`config.mk`:
```
export PLATFORM = ihp-sg13g2
export DESIGN_NAME = imm_extend_pipe
export DESIGN_NICKNAME = d
export VERILOG_FILES = /design/src/rtl/imm_extend_pipe.sv
export SDC_FILE = /design/constraint.sdc
export NUM_CORES = 1
export LEC_CHECK = 0
export BUFFER_PORTS_ARGS = -buffer_cell sg13g2_buf_2
export CAP_MARGIN = 5
export CELL_PAD_IN_SITES_DETAIL_PLACEMENT = 0
export CELL_PAD_IN_SITES_GLOBAL_PLACEMENT = 1
export CORE_ASPECT_RATIO = 0.75
export CORE_UTILIZATION = 48
export DETAILED_ROUTE_END_ITERATION = 7
export PLACE_DENSITY_LB_ADDON = 0.1
export SLEW_MARGIN = 20
export SYNTH_ARGS = -nofsm -noshare
export SYNTH_HDL_FRONTEND = slang
export SYNTH_SLANG_ARGS = --single-unit
```
`constraint.sdc`:
```
create_clock -name clk -period 2.5 [get_ports clk]
set_input_delay 0.125 -clock clk [delete_from_list [all_inputs] [get_ports clk]]
set_output_delay 0.125 -clock clk [all_outputs]
set_load 0.01 [all_outputs]
```
`src/rtl/imm_extend_pipe.sv`:
```
// ============================================================================
// Module   : imm_extend_pipe
// Brief    : Pipelined immediate/operand extension unit with a registered
//            output stage and a one-entry skid buffer (valid/ready on both
//            sides, in_ready fully registered).
// Revision : 1.0 - initial release
// ============================================================================
`default_nettype none

module imm_extend_pipe #(
    parameter int IN_WIDTH  = 16,
    parameter int OUT_WIDTH = 32,
    parameter int TAG_WIDTH = 5
) (
    input  logic                 clk,
    input  logic                 rst_n,
    input  logic                 in_valid,
    output logic                 in_ready,
    input  logic [IN_WIDTH-1:0]  in_data,
    input  logic [2:0]           in_mode,
    input  logic [TAG_WIDTH-1:0] in_tag,
    output logic                 out_valid,
    input  logic                 out_ready,
    output logic [OUT_WIDTH-1:0] out_data,
    output logic [TAG_WIDTH-1:0] out_tag,
    output logic                 mode_err,
    input  logic                 err_clr
);

    localparam logic [2:0] MODE_SIGN   = 3'b000;
    localparam logic [2:0] MODE_ZERO   = 3'b001;
    localparam logic [2:0] MODE_UPPER  = 3'b010;
    localparam logic [2:0] MODE_BSIGN  = 3'b011;
    localparam logic [2:0] MODE_BZERO  = 3'b100;
    localparam logic [2:0] MODE_BRANCH = 3'b101;

    // Output register (OR) and skid register (SK) state.
    logic                 or_valid_q, or_valid_d;
    logic [OUT_WIDTH-1:0] or_data_q,  or_data_d;
    logic [TAG_WIDTH-1:0] or_tag_q,   or_tag_d;
    logic                 sk_valid_q, sk_valid_d;
    logic [OUT_WIDTH-1:0] sk_data_q,  sk_data_d;
    logic [TAG_WIDTH-1:0] sk_tag_q,   sk_tag_d;
    logic                 in_ready_q, in_ready_d;
    logic                 mode_err_q, mode_err_d;

    logic                 w_accept;
    logic                 w_drain;
    logic                 w_or_free;
    logic                 w_illegal;
    logic [OUT_WIDTH-1:0] w_sext;
    logic [OUT_WIDTH-1:0] w_ext;

    assign w_accept  = in_valid && in_ready_q;
    assign w_drain   = or_valid_q && out_ready;
    assign w_or_free = !or_valid_q || w_drain;
    assign w_illegal = in_mode[2] && in_mode[1];

    // Full-width sign extension is shared by sign and branch modes.
    assign w_sext = {{(OUT_WIDTH-IN_WIDTH){in_data[IN_WIDTH-1]}}, in_data};

    // Extension happens before storage so both OR and SK hold final results.
    always_comb begin
        w_ext = '0;
        case (in_mode)
            MODE_SIGN:   w_ext = w_sext;
            MODE_ZERO:   w_ext = {{(OUT_WIDTH-IN_WIDTH){1'b0}}, in_data};
            MODE_UPPER:  w_ext = {in_data, {(OUT_WIDTH-IN_WIDTH){1'b0}}};
            MODE_BSIGN:  w_ext = {{(OUT_WIDTH-8){in_data[7]}}, in_data[7:0]};
            MODE_BZERO:  w_ext = {{(OUT_WIDTH-8){1'b0}}, in_data[7:0]};
            MODE_BRANCH: w_ext = {w_sext[OUT_WIDTH-3:0], 2'b00};
            default:     w_ext = '0;
        endcase
    end

    // Next-state for OR/SK: SK always refills OR first to keep FIFO order.
    always_comb begin
        or_valid_d = or_valid_q && !w_drain;
        or_data_d  = or_data_q;
        or_tag_d   = or_tag_q;
        sk_valid_d = sk_valid_q;
        sk_data_d  = sk_data_q;
        sk_tag_d   = sk_tag_q;
        if (w_or_free) begin
            if (sk_valid_q) begin
                or_valid_d = 1'b1;
                or_data_d  = sk_data_q;
                or_tag_d   = sk_tag_q;
                sk_valid_d = w_accept;
                if (w_accept) begin
                    sk_data_d = w_ext;
                    sk_tag_d  = in_tag;
                end
            end else if (w_accept) begin
                or_valid_d = 1'b1;
                or_data_d  = w_ext;
                or_tag_d   = in_tag;
            end
        end else if (w_accept) begin
            sk_valid_d = 1'b1;
            sk_data_d  = w_ext;
            sk_tag_d   = in_tag;
        end
        // Registered ready: accept next cycle only while the skid slot is free.
        in_ready_d = !sk_valid_d;
    end

    // Sticky illegal-mode flag; a new error wins over a simultaneous clear.
    always_comb begin
        mode_err_d = mode_err_q;
        if (w_accept && w_illegal) begin
            mode_err_d = 1'b1;
        end else if (err_clr) begin
            mode_err_d = 1'b0;
        end
    end

    // State registers; reset flushes all buffered transactions.
    always_ff @(posedge clk or negedge rst_n) begin
        if (!rst_n) begin
            or_valid_q <= 1'b0;
            or_data_q  <= '0;
            or_tag_q   <= '0;
            sk_valid_q <= 1'b0;
            sk_data_q  <= '0;
            sk_tag_q   <= '0;
            in_ready_q <= 1'b0;
            mode_err_q <= 1'b0;
        end else begin
            or_valid_q <= or_valid_d;
            or_data_q  <= or_data_d;
            or_tag_q   <= or_tag_d;
            sk_valid_q <= sk_valid_d;
            sk_data_q  <= sk_data_d;
            sk_tag_q   <= sk_tag_d;
            in_ready_q <= in_ready_d;
            mode_err_q <= mode_err_d;
        end
    end

    assign in_ready  = in_ready_q;
    assign out_valid = or_valid_q;
    assign out_data  = or_data_q;
    assign out_tag   = or_tag_q;
    assign mode_err  = mode_err_q;

endmodule

`default_nettype wire

```
==> results of run 1 <==
## state kept, by name (all words and copies together) (netlist names)
register and cells:
out_data 32, out_valid 1, out_tag 5, in_ready 1, sk_tag_q 5, sk_data_q 32, mode_err 1, sk_valid_q 1
## worst paths after layout
path                                  to       start  cells past startpoint  slack, ns
setup / recovery            out_data[17]   out_valid                      8       0.89
hold / removal               sk_tag_q[0]   in_tag[0]                      2       0.03
setup reg to reg            out_data[17]   out_valid                      8       0.89
hold reg to reg               out_tag[0]  out_tag[0]                      2       0.28
max in group asynchronous   out_data[14]       rst_n                      4       1.69
min in group asynchronous  sk_data_q[25]       rst_n                      1       0.06
## cell families (layout without fill, tap and decap cells)
| group | count (synthesis) | in the layout | share of synthesized area |
|---|---|---|---|
| compound gates | 146 | 146 | 0.1981 |
| xor+xnor | 1 | 1 | 0.002066 |
| buf+inv | 46 | 152 | 0.05579 |
| flops | 78 | 78 | 0.5439 |
| mux | 7 | 7 | 0.01808 |
| simple gates | 141 | 141 | 0.1821 |
## worst reg2reg max path, stage by stage (launching register included)
cell and delay, ns:
dfrbpq_1 0.19, nand2b_1 0.16, buf_1 0.19, o21ai_1 0.16
buf_1 0.19, buf_1 0.17, buf_1 0.23, a21oi_1 0.12
o21ai_1 0.05
## timing repair
item / CTS / global route
hold buffers: 1 / 0
endpoints found under the hold margin: 1 / 0
setup buffers: 0 / 0
## final cells by class
cell class                 instances  area (um2)  share of cell area
sequential                        78        3821              0.4507
multi-input combinational        295        2812              0.3317
timing repair buffer             125        1040              0.1226
clock buffer                      17       749.3             0.08838
inverter                           8       45.36            0.005350
clock inverter                     2       10.89            0.001284
## cell usage after synthesis
cell / instances / area share
dfrbpq_1: 78 / 0.54
o21ai_1: 74 / 0.096
a21oi_1: 53 / 0.068
nand2_1: 53 / 0.055
and3_1: 31 / 0.056
nor2_1: 19 / 0.020
buf_1: 18 / 0.019
buf_2: 17 / 0.022
and2_1: 13 / 0.017
a22oi_1: 8 / 0.012
inv_1: 7 / 0.0054
mux2_1: 7 / 0.018
nand2b_1: 7 / 0.0090
a221oi_1: 6 / 0.012
nand3_1: 5 / 0.0065
a21o_1: 4 / 0.0072
nor2b_1: 4 / 0.0052
nand3b_1: 3 / 0.0054
buf_8: 2 / 0.0067
nor2_2: 2 / 0.0031
nor3_1: 2 / 0.0026
a21oi_2: 1 / 0.0021
buf_4: 1 / 0.0021
inv_2: 1 / 0.0010
or2_1: 1 / 0.0013
or3_1: 1 / 0.0018
xor2_1: 1 / 0.0021
## power by group
| part | internal (uW) | switching [uW] |
|---|---|---|
| Combinational | 433 | 640 |
| Clock | 958 | 404 |
| Sequential | 2430 | 166 |
## per-stage QoR
step | area, um2 | total power [uW] | hold slack (ns) | instances
after floorplan | 7025 | 3242 | 0.2060 | 419
after global placement | 7702 | 3656 | 0.2698 | 505
after detailed placement | 7702 | 3687 | 0.2750 | 505
after CTS | 8479 | 5070 | 0.01381 | 525
after global routing | 8479 | 5286 | 0.01459 | 525
final | 8479 | 5032 | 0.03448 | 525
## per-layer routing
layer   part of all wire  GRT usage  routed length [um]  up-vias
Metal5                 0          0                   0        -
Metal1                 -          -                   -     1725
Metal2              0.50     0.1987                7174     1526
Metal4             0.020          0                 292        0
Metal3              0.48     0.1397                6964       40
==> run metrics, run 1 <==
status=complete, but fails checks; failing checks=max-fanout violations; global-route wire length before repair=23.10 mm; Post-route DRC=0; fillcell total=762; RSZ-0062 raised after global routing=no; gr ovfl total=0; Clock Latency Late Sink=0.29 ns; Post-DP HPWL=~11 mm; CTS Buffer Depth=2; most used cell, CP=buf_1; vias in the first global route=3,546; routed wire length=14.43 mm; Clock transition at path regs=0.03 ns; Max FO, Critical Path=8; most frequent cells in the layout=dfrbpq_1 (78), o21ai_1 (74), buf_2 (68), buf_1 (56); 1st-iter DRT viols=188; diodes inserted=0; Pleak=0.4142 uW; post_cts resized=0; CP Data Required Time=2.66 ns; H-tree depth=4; Worst Setup End Kind=flip-flop; Max stage delay cell, worst path=buf_1; initial core utilization=0.4945; Site Rows=27; GRT Total Usage=0.08293; Final Max Slew Viols=0; critical path class=flip-flop to flip-flop; setup TNS=0 ns; fmax=just over 600 MHz; slowest stage delay, CP=about 0.23 ns; synth warn=1; number of top-level pins=69; crit path cell chain=nand2b_1 -> buf_1 -> o21ai_1 -> buf_1 -> buf_1 -> buf_1 -> a21oi_1 -> o21ai_1; die width=about 170 um; root buffer cell=buf_8; pins over their fanout limit=1; Port Buf Inserts=68; cells after synthesis=419; # clock sinks=78; CTS Buf Count=17; vias per cell=6.269; Period minus WS final=1.605 ns; CTS tree=built; pin count of the biggest net entering global routing=17; fraction of layout cells with a size suffix above 1=0.1695; syn avg cell area=16.77 um2; MaxCap Viol Count=0; die footprint=24,420 um2; crit path DAT=1.77 ns; antenna violations before repair=0; area grow syn2layout=20.69%; Syn Nets=448; maximum vdd drop=6927 uV; GPL Wtd Cong=slightly below 0.5; Power Dens Cells=593.5 nW/um2; DRT Pass-1 Iters=4; commonest non-fill, non-tap cell in the layout=dfrbpq_1; Core Area=14,210 um2; Final Hold Vio Count=0; Hold Path Class=primary input to flip-flop; Final WS setup=0.8945 ns; Final Setup Violations=0; cell family with most CP delay=buffers and inverters; fin crit share=0.6422; Yosys reg bits=around 80; Slew Limit Headroom=0.8563; nets=554; antenna viol nets, final=0; final core occ=0.5968; Setup Slack @ Placement=0.9019 ns; Netlist cell types=27; Vias=3,291; Buf+Inv Stages, Crit Path=4; drt wl/cell=27.49 um; Setup Skew=0.003970 ns; CP startpoint kind=flip-flop; Worst-Margin Slew=0.3604 ns; Seq/Total Area, Yosys=0.5439; # Taps=0; die height=139.8 um; mapped cell area=7025 um2
Note: power is estimated with default switching activity, not from simulation.
==> inputs of run 2 (changes only) <==
--- a/config.mk
+++ b/config.mk
@@ -10,7 +10,7 @@
 export CELL_PAD_IN_SITES_DETAIL_PLACEMENT = 0
 export CELL_PAD_IN_SITES_GLOBAL_PLACEMENT = 1
 export CORE_ASPECT_RATIO = 0.75
-export CORE_UTILIZATION = 48
+export CORE_UTILIZATION = 45
 export DETAILED_ROUTE_END_ITERATION = 7
 export PLACE_DENSITY_LB_ADDON = 0.1
 export SLEW_MARGIN = 20
==> constraint.sdc (replaced) <==
create_clock -name clk -period 1.6 [get_ports clk]
set_input_delay 0.08 -clock clk [delete_from_list [all_inputs] [get_ports clk]]
set_output_delay 0.08 -clock clk [all_outputs]
set_load 0.01 [all_outputs]
==> run metrics, run 2 (synthesis gave the netlist of run 1 again) <==
status=complete, but fails checks; failing checks=max-fanout violations; Pleak=0.4691 uW; Max FO, Critical Path=8; Max stage delay cell, worst path=o21ai_1; Clock transition at path regs=0.03 ns; fin crit share=0.7620; CTS Buf Count=17; Setup Slack @ Placement=0.3869 ns; cell family with most CP delay=buffers and inverters; vias per cell=6.288; Worst Setup End Kind=flip-flop; Final Setup Violations=0; Routed Metal4 length=232 um; routed wire length=14.92 mm; Core Area=15,240 um2; Final WS setup=around 0.38 ns; global-route wire length before repair=22.81 mm; pins over their fanout limit=1; Port Buf Inserts=68; Final Hold Vio Count=0; Final Max Slew Viols=0; slowest stage delay, CP=0.31 ns; nets=570; fillcell total=around 830; NetSw=about 1900 uW; diodes inserted=0; antenna viol nets, final=0; CP startpoint kind=flip-flop; vias in the first global route=3,457; Net Sw Frac=0.2402; most frequent cells in the layout=dfrbpq_1 (78), buf_2 (76), o21ai_1 (74), buf_1 (56); 1st-iter DRT viols=179; Site Rows=28; Clk pwr share=0.269; drt wl/cell=27.58 um; crit path cell chain=nor2b_1 -> o21ai_1 -> buf_2 -> buf_1 -> nand2_1 -> o21ai_1; Clock Latency Late Sink=roughly 0.29 ns; fmax=820.2 MHz; Setup Skew=0.008601 ns; Buf+Inv Stages, Crit Path=2; GRT Total Usage=0.07976; root buffer cell=buf_8; Metal3 WL post-DR=7.034 mm; hold buffer count at cts=6; MaxCap Viol Count=0; multi-input logic area=2812 um2; buffer count from post-CTS setup fixing=0; Power Dens Cells=916.1 nW/um2; number of top-level pins=69; CP Data Required Time=about 1.8 ns; pin count of the biggest net entering global routing=17; H-tree depth=4; Metal2 wire length=between 7 and 8 mm; die width=179.3 um; RSZ-0062 raised after global routing=no; total power=7957 uW; combinational share of power=0.222; crit path DAT=1.38 ns; # clock sinks=roughly 80; post_cts resized=0; die footprint=25,670 um2; Period minus WS final=1.219 ns; Storage cell area=between 3000 and 4000 um2; final core occ=0.5699; # Taps=0; fraction of layout cells with a size suffix above 1=0.1848; Vias=between 3,000 and 4,000; cell-internal power=6045 uW; maximum vdd drop=around 28,000 uV; Post-DP HPWL=between 10 and 15 mm; DRT Pass-1 Iters=4; critical path class=flip-flop to flip-flop; commonest non-fill, non-tap cell in the layout=dfrbpq_1; GPL Wtd Cong=0.4682; share of power burned in registers=0.509; CTS Buffer Depth=2; Worst-Margin Slew=0.3684 ns; Post-route DRC=0; area grow syn2layout=23.63%; Slew Limit Headroom=0.8531; most used cell, CP=o21ai_1; CTS tree=built; setup TNS=0 ns; Hold Path Class=primary input to async pin; gr ovfl total=0; die height=143.2 um; antenna violations before repair=0; initial core utilization=0.4610
-- run 2: cell types whose count changed in the layout (fill, tap and decap cells not counted), sizes merged --
cell,delta
dlygate4sd3,+5
buf,+11
-- run 2: layout make-up --
class / instances / area share
flip-flops and latches: 78 / 0.4399
multi-input cells: 295 / 0.3238
repair buffers: 141 / 0.1435
clock buffers: 17 / 0.08628
inverters: 8 / 0.005222
clock inverters: 2 / 0.001253
-- run 2: worst paths after layout --
path / from / endpoint / slack [ns] / depth (start not counted)
max reg2reg: out_valid / sk_data_q[8] / 0.38 / 6
max: out_valid / sk_data_q[8] / 0.38 / 6
min: rst_n / sk_data_q[28] / 0.02 / 1
min in group clk: in_data[1] / sk_data_q[1] / 0.02 / 3
max in group asynchronous: rst_n / sk_data_q[14] / 1.05 / 3
min reg2reg: sk_data_q[28] / sk_data_q[28] / 0.28 / 2
-- run 2: power by group through the flow --
stage / sequential, uW / combinational (uW) / clock (uW)
finish: 4050 / 1770 / 2140
global route: 4120 / 1980 / 2260
CTS: 4060 / 1790 / 2180
detailed placement: 4080 / 1770 / 0
global placement: 4060 / 1750 / 0
floorplan: 4090 / 978 / 0
-- run 2: worst register-to-register path, stage by stage, from the launching register on --
cell	delay, ns
dfrbpq_1	0.18
nor2b_1	0.09
o21ai_1	0.31
buf_2	0.21
buf_1	0.17
nand2_1	0.09
o21ai_1	0.04
-- run 2: per-layer routing --
layer   global-route usage  share of wire
Metal2              0.1892           0.51
Metal3              0.1354           0.47
Metal4                   0          0.016
Metal5                   0              0
-- run 2: stage by stage --
stage          cells  hold WS (ns)  instance area, um2
4_1_cts          541      0.004830                8686
3_3_place_gp     516        0.2434                7827
3_5_place_dp     516        0.2472                7827
2_1_floorplan    419        0.1610                7025
5_1_grt          541       0.01197                8686
6_report         541       0.01517                8686
